$ cat config.mk
export PLATFORM = ihp-sg13g2
export DESIGN_NAME = osc_freq_meter
export DESIGN_NICKNAME = d
export VERILOG_FILES = /design/src/rtl/osc_freq_meter.sv
export SDC_FILE = /design/constraint.sdc
export NUM_CORES = 1
export LEC_CHECK = 0
export ABC_AREA = 0
export BUFFER_PORTS_ARGS = -buffer_cell sg13g2_buf_2
export CAP_MARGIN = 10
export CORE_MARGIN = 20
export CORE_UTILIZATION = 50
export DETAILED_ROUTE_END_ITERATION = 16
export PLACE_DENSITY = 0.68
export SKIP_CTS_REPAIR_TIMING = 1
export SLEW_MARGIN = 30
export SYNTH_ARGS = -nofsm -noshare
export SYNTH_HDL_FRONTEND = slang
export SYNTH_SLANG_ARGS = --single-unit
export TNS_END_PERCENT = 5
$ cat constraint.sdc
create_clock -name clk -period 2.9 [get_ports clk]
set_input_delay 0.58 -clock clk [delete_from_list [all_inputs] [get_ports clk]]
set_output_delay 0.58 -clock clk [all_outputs]
set_load 0.01 [all_outputs]
$ cat src/rtl/osc_freq_meter.sv
// Gated frequency meter: counts synchronised rising edges of f0 and f1 over a
// GATE_CYCLES window and reports both counts, a faster/slower compare and overflow.
module osc_freq_meter #(
    parameter int unsigned GATE_CYCLES = 1000,
    parameter int unsigned CNT_W       = 16,
    parameter int unsigned SYNC_STAGES = 2
) (
    input  logic             clk,
    input  logic             clr,
    input  logic             en,
    input  logic             f0,
    input  logic             f1,
    output logic [CNT_W-1:0] cnt0,
    output logic [CNT_W-1:0] cnt1,
    output logic             f0_gt,
    output logic             f1_gt,
    output logic             ovf,
    output logic             valid,
    output logic             busy
);

    localparam int unsigned GATE_W = $clog2(GATE_CYCLES);
    localparam logic [GATE_W-1:0] GATE_LAST = GATE_W'(GATE_CYCLES - 1);
    localparam logic [CNT_W-1:0]  CNT_MAX   = '1;

    typedef enum logic [1:0] {
        IDLE    = 2'd0,
        MEASURE = 2'd1,
        REPORT  = 2'd2
    } state_t;

    state_t state, state_nxt;

    logic [SYNC_STAGES-1:0] sync0, sync1;
    logic                   prev0, prev1;
    logic                   pulse0, pulse1;

    logic [GATE_W-1:0] gate;
    logic [CNT_W-1:0]  work0, work1;
    logic [CNT_W-1:0]  work0_nxt, work1_nxt;
    logic              ovf_work, ovf_work_nxt;
    logic              start;

    // Synchroniser chains and edge-detect history
    always_ff @(posedge clk or negedge clr) begin
        if (!clr) begin
            sync0 <= '0;
            sync1 <= '0;
            prev0 <= 1'b0;
            prev1 <= 1'b0;
        end else begin
            sync0 <= {sync0[SYNC_STAGES-2:0], f0};
            sync1 <= {sync1[SYNC_STAGES-2:0], f1};
            prev0 <= sync0[SYNC_STAGES-1];
            prev1 <= sync1[SYNC_STAGES-1];
        end
    end

    assign pulse0 = sync0[SYNC_STAGES-1] & ~prev0;
    assign pulse1 = sync1[SYNC_STAGES-1] & ~prev1;

    // Saturating next counts, including the pulse of the current cycle
    always_comb begin
        work0_nxt    = work0;
        work1_nxt    = work1;
        ovf_work_nxt = ovf_work;
        if (pulse0) begin
            if (work0 == CNT_MAX) ovf_work_nxt = 1'b1;
            else                  work0_nxt    = work0 + CNT_W'(1);
        end
        if (pulse1) begin
            if (work1 == CNT_MAX) ovf_work_nxt = 1'b1;
            else                  work1_nxt    = work1 + CNT_W'(1);
        end
    end

    // Next-state logic; dropping en aborts even in the final window cycle
    always_comb begin
        state_nxt = state;
        unique case (state)
            IDLE:    if (en) state_nxt = MEASURE;
            MEASURE: begin
                if (!en)                    state_nxt = IDLE;
                else if (gate == GATE_LAST) state_nxt = REPORT;
            end
            REPORT:  state_nxt = en ? MEASURE : IDLE;
            default: state_nxt = IDLE;
        endcase
    end

    assign start = (state_nxt == MEASURE) && (state != MEASURE);

    always_ff @(posedge clk or negedge clr) begin
        if (!clr) state <= IDLE;
        else      state <= state_nxt;
    end

    // Working counters, gate counter and registered result outputs
    always_ff @(posedge clk or negedge clr) begin
        if (!clr) begin
            gate     <= '0;
            work0    <= '0;
            work1    <= '0;
            ovf_work <= 1'b0;
            cnt0     <= '0;
            cnt1     <= '0;
            f0_gt    <= 1'b0;
            f1_gt    <= 1'b0;
            ovf      <= 1'b0;
            valid    <= 1'b0;
            busy     <= 1'b0;
        end else begin
            busy  <= (state_nxt == MEASURE);
            valid <= (state_nxt == REPORT);
            if (start) begin
                gate     <= '0;
                work0    <= '0;
                work1    <= '0;
                ovf_work <= 1'b0;
            end else if (state == MEASURE) begin
                gate     <= gate + GATE_W'(1);
                work0    <= work0_nxt;
                work1    <= work1_nxt;
                ovf_work <= ovf_work_nxt;
            end
            if ((state == MEASURE) && (state_nxt == REPORT)) begin
                cnt0  <= work0_nxt;
                cnt1  <= work1_nxt;
                f0_gt <= (work0_nxt > work1_nxt);
                f1_gt <= (work1_nxt > work0_nxt);
                ovf   <= ovf_work_nxt;
            end
        end
    end

endmodule

Word-level counts from Yosys, hierarchy flattened --
Cells that the tools add are included.
Word-level totals: bits in registers 88, input port bits 5, output and inout port bits 37, word-level logic and storage cells 58
Operators by class: add/sub/neg operators 3, order comparisons 2, eq/ne operators 8, muxes and demuxes 21, bitwise operators 4, reduce and logical (&&, ||, !) cells 4
Operators with widths (count):
- $mux 16 | 8
- $add 16x1->16 const B | 2
- $eq 16x16->1 const B | 2
- $gt 16x16->1 | 2
- $mux 10 | 2
- $add 10x1->10 const B | 1
- $eq 10x10->1 const B | 1
- $mux 1 | 7
- $mux 2 | 3
- $pmux 2 s3 | 1
- $eq 2x1->1 const B | 2
- $eq 2x2->1 const B | 2
- $and 1x1->1 | 2
- $logic_and 1x1->1 | 2
- $logic_not 2->1 | 1
- $ne 2x1->1 const B | 1
- $not 1->1 | 2
- $reduce_bool 2->1 | 1

Longest topological paths before layout --
Gate-level depths: netlist of run 1.
word-level depth 7, gate-level depth with buffers 12

Least setup slack after synthesis of run 1 --
Ideal clock, no wire load.
kind reg-to-reg, start register work1[0], end register f1_gt, data arrival time 1.673 ns, data required time 2.761 ns, slack 1.088 ns, cell stages (with the launch flop) 11, period minus slack after synthesis 1.812 ns, cell sequence dfrbpq_1 > nand3b_1 > buf_4 > nor4_2 > nand3_1 > mux2_1 > xor2_1 > nor4_2 > nand4_1 > a21o_1 > a221oi_1
Between the ends: word-level cells in the longest chain between the ends 4
Ends and longest elaborated chain:
- start, declared | RTL line 39 | logic [CNT_W-1:0] work0, work1;
- start signal, assigned | RTL line 123 | work1 <= work1_nxt;
- $add 16x1->16 / $eq 16x16->1 (equally long branches) | RTL line 73, 72
- $mux 16 | RTL line 72 | if (work1 == CNT_MAX) ovf_work_nxt = 1'b1;
- $mux 16 (*) | RTL line 71 | if (pulse1) begin
- $gt 16x16->1 (*) | RTL line 130 | f1_gt <= (work1_nxt > work0_nxt);
- end signal, assigned | RTL line 130
- end, declared | RTL line 16 | output logic f1_gt,
Every way passes the cells marked *; elsewhere a longest branch is shown, timed or not. A chain may end at the register's enable or synchronous reset.

Worst setup path in the final report of run 1 --
start register work1[8], end register f1_gt
The elaborated chain is that of the path after synthesis.

==> flow_summary.json, run 1 <==
{
  "first_iter_violations": 207,
  "first_global_vias": 4073,
  "grt.total_usage_pct": 7.79,
  "ys_seq_elements": 86,
  "first_pass_iters": 4,
  "fin_crit_ns": 2.28,
  "htreeDepth": 4,
  "final_common_cell": "sg13g2_dfrbpq_1",
  "power_frac_seq_pct": 65.8,
  "n_antenna_cell": 0,
  "fanout_violations": 1,
  "timing.critical_path.fanout_max": 7,
  "worstPathCellList": "nand4_1, nor4_2, nand3_1, a21oi_1, xnor2_1, nor4_2, nand4_1, a21o_1, a221oi_1",
  "place.detailed.hpwl_mm": 12.7,
  "holdCritPathClass": "reg2reg",
  "syn-mean-instance-area_um2": 16.0,
  "max_cap_viol_count": 0,
  "grt_max_degree": 17,
  "synthesis.area_um2": 8580,
  "p_switching_uw": 409,
  "timing.critical_path.max_delay_family": "simple AND/OR/NAND/NOR gates",
  "fin_worst_hold_slack_ns": 0.194,
  "timing.critical_path.slowest_cell_delay_ns": 0.36,
  "power.ir.vdd_worst_mv": 3.29,
  "post_synth_main_area_contributors": "sg13g2_dfrbpq_1 (49%), sg13g2_o21ai_1 (6.0%), sg13g2_nand2_1 (4.9%)",
  "cts_inserted_buffers": 17,
  "area_growth_syn_to_layout_pct": 9.11,
  "drt_wl_total_mm": 16.5,
  "global_route.overflow_total": 0,
  "static-leakage-power_nw": 474,
  "synth_fp_nets": 542,
  "most-common-layout-cells": "sg13g2_dfrbpq_1 (86), sg13g2_nand2_1 (58), sg13g2_o21ai_1 (57), sg13g2_inv_1 (42), sg13g2_buf_2 (41)",
  "rsz0062_at_grt": "false",
  "timing.slew.headroom_pct": 81.5,
  "report.final.slew_viol_count": 0,
  "final.fill_count": 898,
  "cts.root.buffer_cell": "sg13g2_buf_4",
  "share_of_the_clock_period_used_by_the_worst_path_after_layout_pct": 78.5,
  "io_buffers": 41,
  "clkPwrFrac_pct": 29.8,
  "switching_part_of_the_total_pct": 16.4,
  "final_antenna_net_count": 0,
  "final-setup-viol-count": 0,
  "final_layout_size_suffix_gt1_share_pct": 10.6,
  "initial_cell_density_of_the_core_pct": 52.7,
  "synth_top_area_share_pct": 49.1,
  "dieWidth_um": 171,
  "timing.fmax_mhz": 439,
  "final.setup_skew_ns": 0.0120,
  "power.density_cell_area_nw_per_um2": 267,
  "worstSetupPathType": "reg2reg",
  "grt_first_pass_wirelength_mm": 26.0,
  "postSynthCellCount": 537,
  "routed_wire_length_per_instance_um": 27.4,
  "worst-endpoint-arrival_ns": 2.48,
  "post-route-drc-count": 0,
  "cts_num_sinks": 86,
  "critical_path_source_type": "flip-flop",
  "core.rowCount": 33,
  "outcome": "finished with violations",
  "core_um2": 16300,
  "cts_tree": "done",
  "cp-end-kind": "flip-flop",
  "hold_viol": 0,
  "synthesis.yosys.warnings": 1,
  "clk_pin_slew_worst_setup_hold_paths_ns": 0.04,
  "vias": 4106,
  "comb_power_share_pct": 4.4,
  "critPathBufInv": 0,
  "yosysUniqueCellTypes": 30,
  "tightestPinTransition_ns": 0.464,
  "clkLatencyLatePin_ns": 0.34,
  "drt-vias-per-instance": 6.83,
  "die_y_um": 171,
  "ys_seq_area_share_pct": 49.1,
  "setup-tns-final_ns": 0,
  "design.die.area_um2": 29200,
  "top_level_ports": 42,
  "max-clock-path-buffers": 2,
  "nets": 598,
  "power_report.internal_total_mw": 2.09,
  "worst-endpoint-required_ns": 3.11,
  "failed_checks": "max-fanout violations",
  "tapCellCount": 0,
  "gp_congestion": 0.493,
  "crit_slowest_cell": "sg13g2_nor4_2",
  "antenna_found_initial": 0,
  "yosysTopAreaCell": "sg13g2_dfrbpq_1"
}
[power groups by stage]
| stage | clock network (mW) | registers, mW | logic [mW] |
|---|---|---|---|
| 4_1_cts | 0.765 | 1.64 | 0.111 |
| 3_3_place_gp | 0 | 1.66 | 0.110 |
| 2_1_floorplan | 0 | 1.65 | 0.0721 |
| 3_5_place_dp | 0 | 1.66 | 0.111 |
| 6_report | 0.745 | 1.64 | 0.111 |
| 5_1_grt | 0.812 | 1.64 | 0.123 |
[cell usage after synthesis]
master / n
sg13g2_dfrbpq_1: 86
sg13g2_nand2_1: 58
sg13g2_o21ai_1: 57
sg13g2_buf_1: 37
sg13g2_nor2_1: 33
sg13g2_inv_1: 32
sg13g2_a22oi_1: 24
sg13g2_nand3_1: 24
sg13g2_mux2_1: 22
sg13g2_a21oi_1: 21
sg13g2_nor4_1: 14
sg13g2_nand2b_1: 13
sg13g2_nand4_1: 13
sg13g2_xnor2_1: 13
sg13g2_a21o_1: 12
sg13g2_nor3_1: 12
sg13g2_and2_1: 11
sg13g2_a221oi_1: 10
sg13g2_xor2_1: 8
sg13g2_nor2b_1: 7
sg13g2_or2_1: 6
sg13g2_and3_1: 4
sg13g2_and4_1: 4
sg13g2_buf_2: 4
sg13g2_nor4_2: 4
sg13g2_nand3b_1: 3
sg13g2_or3_1: 2
sg13g2_buf_4: 1
sg13g2_nor3_2: 1
sg13g2_or4_1: 1
[layout make-up]
cell class	instances	area, µm²	share of cell area, %
Timing Repair Buffer	79	655	6.99
Sequential cell	86	4210	45.0
Inverter	32	174	1.86
Multi-Input combinational cell	377	3880	41.4
Clock buffer	17	392	4.18
Clock inverter	10	54.4	0.581
[stage by stage]
step	total power [mW]	utilization [%]	worst slack, ns	std cells	area [µm²]
final	2.50	57.5	0.623	601	9370
after floorplan	1.73	-	1.09	537	8580
after global placement	1.77	54.8	0.714	574	8920
after CTS	2.52	57.5	0.645	601	9370
after detailed placement	1.77	54.8	0.655	574	8920
after global routing	2.58	57.5	0.365	601	9370
[logic make-up after synthesis]
family | after synthesis | synth area share [%]
AND/OR/NAND/NOR | 210 | 22.2
AO/OA/AOI/OAI | 124 | 14.7
flip-flops | 86 | 49.1
buffers and inverters | 74 | 5.75
multiplexers | 22 | 4.65
XOR/XNOR | 21 | 3.55
[worst paths after layout]
kind / cells after the start / slack, ns / endpoint / start
max in group asynchronous: 4 / 1.71 / cnt1[0] / clr
worst min register to register: 0 / 0.19 / sync0[1] / sync0[0]
worst max register to register: 9 / 0.62 / f1_gt / work1[8]
min in group asynchronous: 1 / 0.48 / cnt0[3] / clr
worst min-delay path: 0 / 0.19 / sync0[1] / sync0[0]
worst max-delay path: 9 / 0.62 / f1_gt / work1[8]
[worst register-to-register path: stages (launching register included)]
cell and delay [ns]:
sg13g2_dfrbpq_1 0.24, sg13g2_nand4_1 0.28, sg13g2_nor4_2 0.36, sg13g2_nand3_1 0.20, sg13g2_a21oi_1 0.32, sg13g2_xnor2_1 0.16
sg13g2_nor4_2 0.17, sg13g2_nand4_1 0.15, sg13g2_a21o_1 0.15, sg13g2_a221oi_1 0.11
[per-layer routing]
metal   track usage (%)  vias to the layer above  wire length (µm)
Metal5                0                        -                51
Metal4            0.110                        6               708
Metal3             12.5                      120              7310
Metal2             19.4                     1908              8380
Metal1                -                     2072                 -
[state kept, by name, indices dropped and copies added (netlist names)]
name,cells
busy,1
sync1,2
gate,10
state,1
prev1,1
ovf,1
sync0,2
work0,16
f0_gt,1
cnt0,16
prev0,1
ovf_work,1
f1_gt,1
work1,16
cnt1,16
No activity file was read; power rests on OpenSTA's default activity.
==> run 2, diff against run 1 <==
--- a/config.mk
+++ b/config.mk
@@ -11,7 +11,7 @@
 export CORE_MARGIN = 20
 export CORE_UTILIZATION = 50
 export DETAILED_ROUTE_END_ITERATION = 16
-export PLACE_DENSITY = 0.68
+export PLACE_DENSITY = 0.71
 export SKIP_CTS_REPAIR_TIMING = 1
 export SLEW_MARGIN = 30
 export SYNTH_ARGS = -nofsm -noshare
==> constraint.sdc (replaced) <==
create_clock -name clk -period 1.88 [get_ports clk]
set_input_delay 0.376 -clock clk [delete_from_list [all_inputs] [get_ports clk]]
set_output_delay 0.376 -clock clk [all_outputs]
set_load 0.01 [all_outputs]
==> run 2 against run 1 <==
  * The run ends with max-fanout violations, negative setup slack unresolved
  * Maximum frequency is 14% higher
  * Critical path depth grew 3
  * Clock skew down 0.0052 ns
  * Clock power rose by 56%
  * Utilization grew 5.1 points
  * First-iteration DRC count rose by 73%
  * Combinational power increased by 84%
  * Largest cell class unchanged
  * Largest power group unchanged
==> flow_summary.json, run 2 (same netlist as run 1, synthesis figures left out) <==
{
  "outcome": "finished with violations",
  "failed_checks": "max-fanout violations, negative setup slack",
  "place.detailed.hpwl_mm": 14.1,
  "area_growth_syn_to_layout_pct": 18.7,
  "drt_wl_total_mm": 18.3,
  "report.final.slew_viol_count": 0,
  "post-route-drc-count": 0,
  "highest_layer": "Metal5",
  "worstSetupPathType": "reg2reg",
  "critical_path_source_type": "flip-flop",
  "antenna_found_initial": 0,
  "max-clock-path-buffers": 2,
  "worst-endpoint-required_ns": 2.10,
  "io_buffers": 41,
  "cts_inserted_buffers": 17,
  "post-layout-total-power_mw": 3.90,
  "wl_metal3_mm": 7.84,
  "grt_first_pass_wirelength_mm": 28.3,
  "grt_max_degree": 17,
  "core.rowCount": 33,
  "rsz0062_at_grt": "true",
  "final-setup-viol-count": 2,
  "max_cap_viol_count": 0,
  "global_route.overflow_total": 0,
  "first_pass_iters": 5,
  "timing.critical_path.from": "work1[9]",
  "worstReg2RegStart": "work1[9]",
  "final_antenna_net_count": 0,
  "design.die.area_um2": 29200,
  "drt-vias-per-instance": 6.58,
  "first_global_vias": 4341,
  "critPathCapture": "f0_gt",
  "static-leakage-power_nw": 434,
  "holdCritPathClass": "in2reg",
  "layout.area.seq_um2": 4230,
  "timing.slew.headroom_pct": 87.1,
  "crit_slowest_cell": "sg13g2_or3_1",
  "first_iter_violations": 359,
  "final.setup_skew_ns": 0.00688,
  "crit-reg2reg-capture": "f0_gt",
  "worst-endpoint-arrival_ns": 2.21,
  "timing.critical_path.depth": 12,
  "tightestPinTransition_ns": 0.323,
  "htreeDepth": 4,
  "gp_congestion": 0.486,
  "tapCellCount": 0,
  "vias": 4531,
  "nets": 686,
  "timing.critical_path.fanout_max": 6,
  "final_layout_size_suffix_gt1_share_pct": 15.5,
  "dieWidth_um": 171,
  "timing.reg2reg.worst_path_depth": 12,
  "power.ir.vdd_worst_mv": 4.55,
  "setup-tns-final_ns": -0.199,
  "initial_cell_density_of_the_core_pct": 52.7,
  "share_of_the_clock_period_used_by_the_worst_path_after_layout_pct": 106,
  "metal4_wirelength_mm": 1.08,
  "cts_tree": "done",
  "final.fill_count": 845,
  "metal2Wirelength_mm": 9.40,
  "r2r_slack_ns": -0.11,
  "post-route-worst-setup-slack_ns": -0.111,
  "top_level_ports": 42,
  "grt.total_usage_pct": 8.51,
  "hold_viol": 0,
  "timing.critical_path.max_delay_family": "simple AND/OR/NAND/NOR gates",
  "cts_num_sinks": 86,
  "fin_crit_ns": 1.99,
  "routed_wire_length_per_instance_um": 26.6,
  "worstPathCellList": "nand4_1, buf_1, or3_1, and3_1, nor4_1, a22oi_1, a221oi_1, buf_2, o21ai_1, a21o_1, buf_1, a21o_1",
  "cts.root.buffer_cell": "sg13g2_buf_4",
  "final_common_cell": "sg13g2_buf_1",
  "cp-end-kind": "flip-flop",
  "die_y_um": 171,
  "power.density_cell_area_nw_per_um2": 382,
  "core_um2": 16300,
  "post_place_worst_slack_ns": -0.127,
  "most-common-layout-cells": "sg13g2_buf_1 (108), sg13g2_dfrbpq_1 (79), sg13g2_nand2_1 (58), sg13g2_o21ai_1 (57), sg13g2_buf_2 (55)",
  "timing.fmax_mhz": 502,
  "multi_input_area_um2": 4000,
  "timing.critical_path.slowest_cell_delay_ns": 0.24,
  "clkLatencyLatePin_ns": 0.34,
  "n_antenna_cell": 0,
  "critPathBufInv": 3,
  "clk_pin_slew_worst_setup_hold_paths_ns": 0.04,
  "fanout_violations": 1
}
## run 2: changes by cell type in the layout (fill, tap and decap cells not counted), moves of 4 or more
cell / previous run / this run
sg13g2_nor3_2: 1 / 7
sg13g2_buf_1: 37 / 108
sg13g2_dfrbpq_2: 0 / 7
sg13g2_nor4_1: 14 / 10
sg13g2_buf_2: 41 / 55
sg13g2_nor4_2: 4 / 8
sg13g2_nor3_1: 12 / 6
sg13g2_dfrbpq_1: 86 / 79
## run 2: worst min-delay path by stage
stage / slack [ns] / depth (start not counted) / end / start
floorplan: 0.18 / 0 / sync0[1] / sync0[0]
global placement: 0.18 / 0 / sync1[1] / sync1[0]
detailed placement: 0.18 / 0 / sync1[1] / sync1[0]
CTS: 0.11 / 1 / sync0[0] / f0
global route: 0.09 / 1 / sync0[0] / f0
finish: 0.12 / 1 / sync0[0] / f0
## run 2: per-stage QoR
stage                     cells  hold slack, ns  util (%)  cell area, µm²
after floorplan             537           0.184         -            8580
after global placement      641           0.185      57.9            9430
after detailed placement    641           0.184      57.9            9430
after CTS                   668           0.113      60.7            9880
after global routing        689          0.0869      62.6           10200
final                       689           0.125      62.6           10200
## run 2: final cells by class
class / instances / area share, %
sequential: 86 / 41.5
clock buffer: 17 / 3.85
multi-input combinational: 377 / 39.3
clock inverter: 10 / 0.534
inverter: 32 / 1.71
timing repair buffer: 167 / 13.2
## run 2: routing by layer
metal / vias up / track usage [%]
Metal1: 2259 / -
Metal2: 2076 / 21.8
Metal3: 194 / 13.0
Metal4: 2 / 0.298
Metal5: - / 0
## run 2: report_power, final
group	switching (mW)	total, mW	internal, mW
sequential	0.0213	2.53	2.51
combinational	0.134	0.204	0.0699
clock	0.504	1.16	0.658
## run 2: worst reg2reg max path, stage by stage, from the launching register on
cell and delay [ns]:
sg13g2_dfrbpq_1 0.20, sg13g2_nand4_1 0.17, sg13g2_buf_1 0.14, sg13g2_or3_1 0.24, sg13g2_and3_1 0.17, sg13g2_nor4_1 0.19, sg13g2_a22oi_1 0.10, sg13g2_a221oi_1 0.16
sg13g2_buf_2 0.13, sg13g2_o21ai_1 0.06, sg13g2_a21o_1 0.14, sg13g2_buf_1 0.08, sg13g2_a21o_1 0.11
==> run 3, diff against run 2 <==
--- a/config.mk
+++ b/config.mk
@@ -9,9 +9,9 @@
 export BUFFER_PORTS_ARGS = -buffer_cell sg13g2_buf_2
 export CAP_MARGIN = 10
 export CORE_MARGIN = 20
-export CORE_UTILIZATION = 50
+export CORE_UTILIZATION = 54
 export DETAILED_ROUTE_END_ITERATION = 16
-export PLACE_DENSITY = 0.71
+export PLACE_DENSITY = 0.76
 export SKIP_CTS_REPAIR_TIMING = 1
 export SLEW_MARGIN = 30
 export SYNTH_ARGS = -nofsm -noshare
==> run 3 against run 2 <==
  * The run still ends with max-fanout violations, negative setup slack unresolved
  * Final area is 1.1% lower
  * Setup slack better by 0.068 ns
  * Sequential cell count stayed put
  * Global-route usage is 0.11 points higher
==> flow_summary.json, run 3 (same netlist as run 1, synthesis figures left out) <==
{
  "failed_checks": "max-fanout violations, negative setup slack",
  "place_inst": 644,
  "worstReg2RegStart": "work1[6]",
  "n_antenna_cell": 0,
  "r2r_slack_ns": -0.04,
  "place.detailed.hpwl_mm": 14.0,
  "final-setup-viol-count": 2,
  "power.ir.vdd_worst_mv": 6.76,
  "first_iter_violations": 293,
  "power.density_cell_area_nw_per_um2": 386,
  "gp_congestion": 0.514,
  "outcome": "finished with violations",
  "rsz0062_at_grt": "true",
  "core_um2": 15200,
  "post-route-drc-count": 0,
  "cts.root.buffer_cell": "sg13g2_buf_4",
  "top_level_ports": 42,
  "post_place_worst_slack_ns": -0.00906,
  "worst-endpoint-arrival_ns": 2.15,
  "final_layout_size_suffix_gt1_share_pct": 12.2,
  "timing.slew.headroom_pct": 86.8,
  "hold_path_startpoint": "f0",
  "timing.reg2reg.worst_path_depth": 11,
  "routed_wire_length_per_instance_um": 26.3,
  "max_cap_viol_count": 0,
  "fin_worst_hold_slack_ns": 0.127,
  "utilization_pct": 66.3,
  "timing.fmax_mhz": 520,
  "htreeDepth": 4,
  "worst-endpoint-required_ns": 2.10,
  "post-route-worst-setup-slack_ns": -0.0433,
  "share_of_the_clock_period_used_by_the_worst_path_after_layout_pct": 102,
  "final_cells": 686,
  "cp-end-kind": "flip-flop",
  "drt_wl_total_mm": 18.0,
  "critPathBufInv": 2,
  "critical_path_source_type": "flip-flop",
  "final_antenna_net_count": 0,
  "max-clock-path-buffers": 2,
  "first_pass_iters": 5,
  "first_global_vias": 4370,
  "setup-tns-final_ns": -0.0610,
  "worst_hold_path.endpoint": "sync0[0]",
  "crit-reg2reg-capture": "f0_gt",
  "tapCellCount": 0,
  "static-leakage-power_nw": 381,
  "die_y_um": 166,
  "initial_cell_density_of_the_core_pct": 56.4,
  "core.rowCount": 32,
  "worstPathCellList": "nand4_1, buf_1, or4_1, nor3_1, a21oi_1, buf_1, a21oi_1, o21ai_1, a21o_1, a221oi_1, a21o_1",
  "crit_slowest_cell": "sg13g2_or4_1",
  "tightestPinTransition_ns": 0.331,
  "most-common-layout-cells": "sg13g2_buf_1 (112), sg13g2_dfrbpq_1 (85), sg13g2_nand2_1 (58), sg13g2_o21ai_1 (57), sg13g2_buf_2 (50)",
  "design.die.area_um2": 27600,
  "timing.critical_path.fanout_max": 4,
  "cts_num_sinks": 86,
  "drt-vias-per-instance": 6.69,
  "cts_inserted_buffers": 17,
  "grt_max_degree": 17,
  "worstSetupPathType": "reg2reg",
  "cts_tree": "done",
  "hold_viol": 0,
  "timing.critical_path.slowest_cell_delay_ns": 0.22,
  "clkLatencyLatePin_ns": 0.34,
  "holdCritPathClass": "in2reg",
  "fanout_violations": 1,
  "min_delay_path_depth": 1,
  "vias": 4587,
  "clk_pin_slew_worst_setup_hold_paths_ns": 0.04,
  "grt.total_usage_pct": 8.62,
  "report.final.slew_viol_count": 0,
  "antenna_found_initial": 0,
  "timing.critical_path.max_delay_family": "compound AO/OA/AOI/OAI gates",
  "timing.critical_path.from": "work1[6]",
  "io_buffers": 41,
  "final.fill_count": 725,
  "global_route.overflow_total": 0,
  "grt_first_pass_wirelength_mm": 27.9,
  "fin_crit_ns": 1.92,
  "area_growth_syn_to_layout_pct": 17.4,
  "nets": 683,
  "final_common_cell": "sg13g2_buf_1",
  "final.setup_skew_ns": 0.00867,
  "dieWidth_um": 166
}
-- run 3: worst reg2reg max path, delay by kind of cell (launching register included) --
kind	cells	stage delay [ns]
compound gates	6	0.77
simple gates	3	0.54
buf+inv	2	0.30
flops	1	0.21
-- run 3: worst max-delay path by stage --
stage                       end  cells after the start
after floorplan           f1_gt                     10
after global placement    f1_gt                     10
after detailed placement  f0_gt                     11
after CTS                 f1_gt                     10
after global routing      f1_gt                     10
final                     f0_gt                     11
-- run 3: cell type report --
cell class | instances | area (µm²) | share of cell area (%)
inverters | 32 | 174 | 1.73
clock inverters | 10 | 54.4 | 0.540
clock buffers | 17 | 392 | 3.89
multi-input cells | 377 | 3950 | 39.2
repair buffers | 164 | 1300 | 12.9
flip-flops and latches | 86 | 4210 | 41.8
-- run 3: through the flow --
step | total power [mW] | area [µm²]
floorplan | 2.66 | 8580
global placement | 2.74 | 9440
detailed placement | 2.75 | 9440
CTS | 3.90 | 9890
global route | 4.00 | 10100
finish | 3.89 | 10100
-- run 3: where the power goes --
part           total, mW  internal, mW  switching [mW]
clock network       1.16         0.658           0.505
registers           2.53          2.51          0.0209
logic              0.199        0.0673           0.132
-- run 3: per-layer routing --
metal	wire [µm]	track usage [%]	vias to the layer above
Metal1	-	-	2242
Metal2	8980	22.1	2079
Metal3	7760	13.3	251
Metal4	1260	0.162	15
Metal5	49	0	-
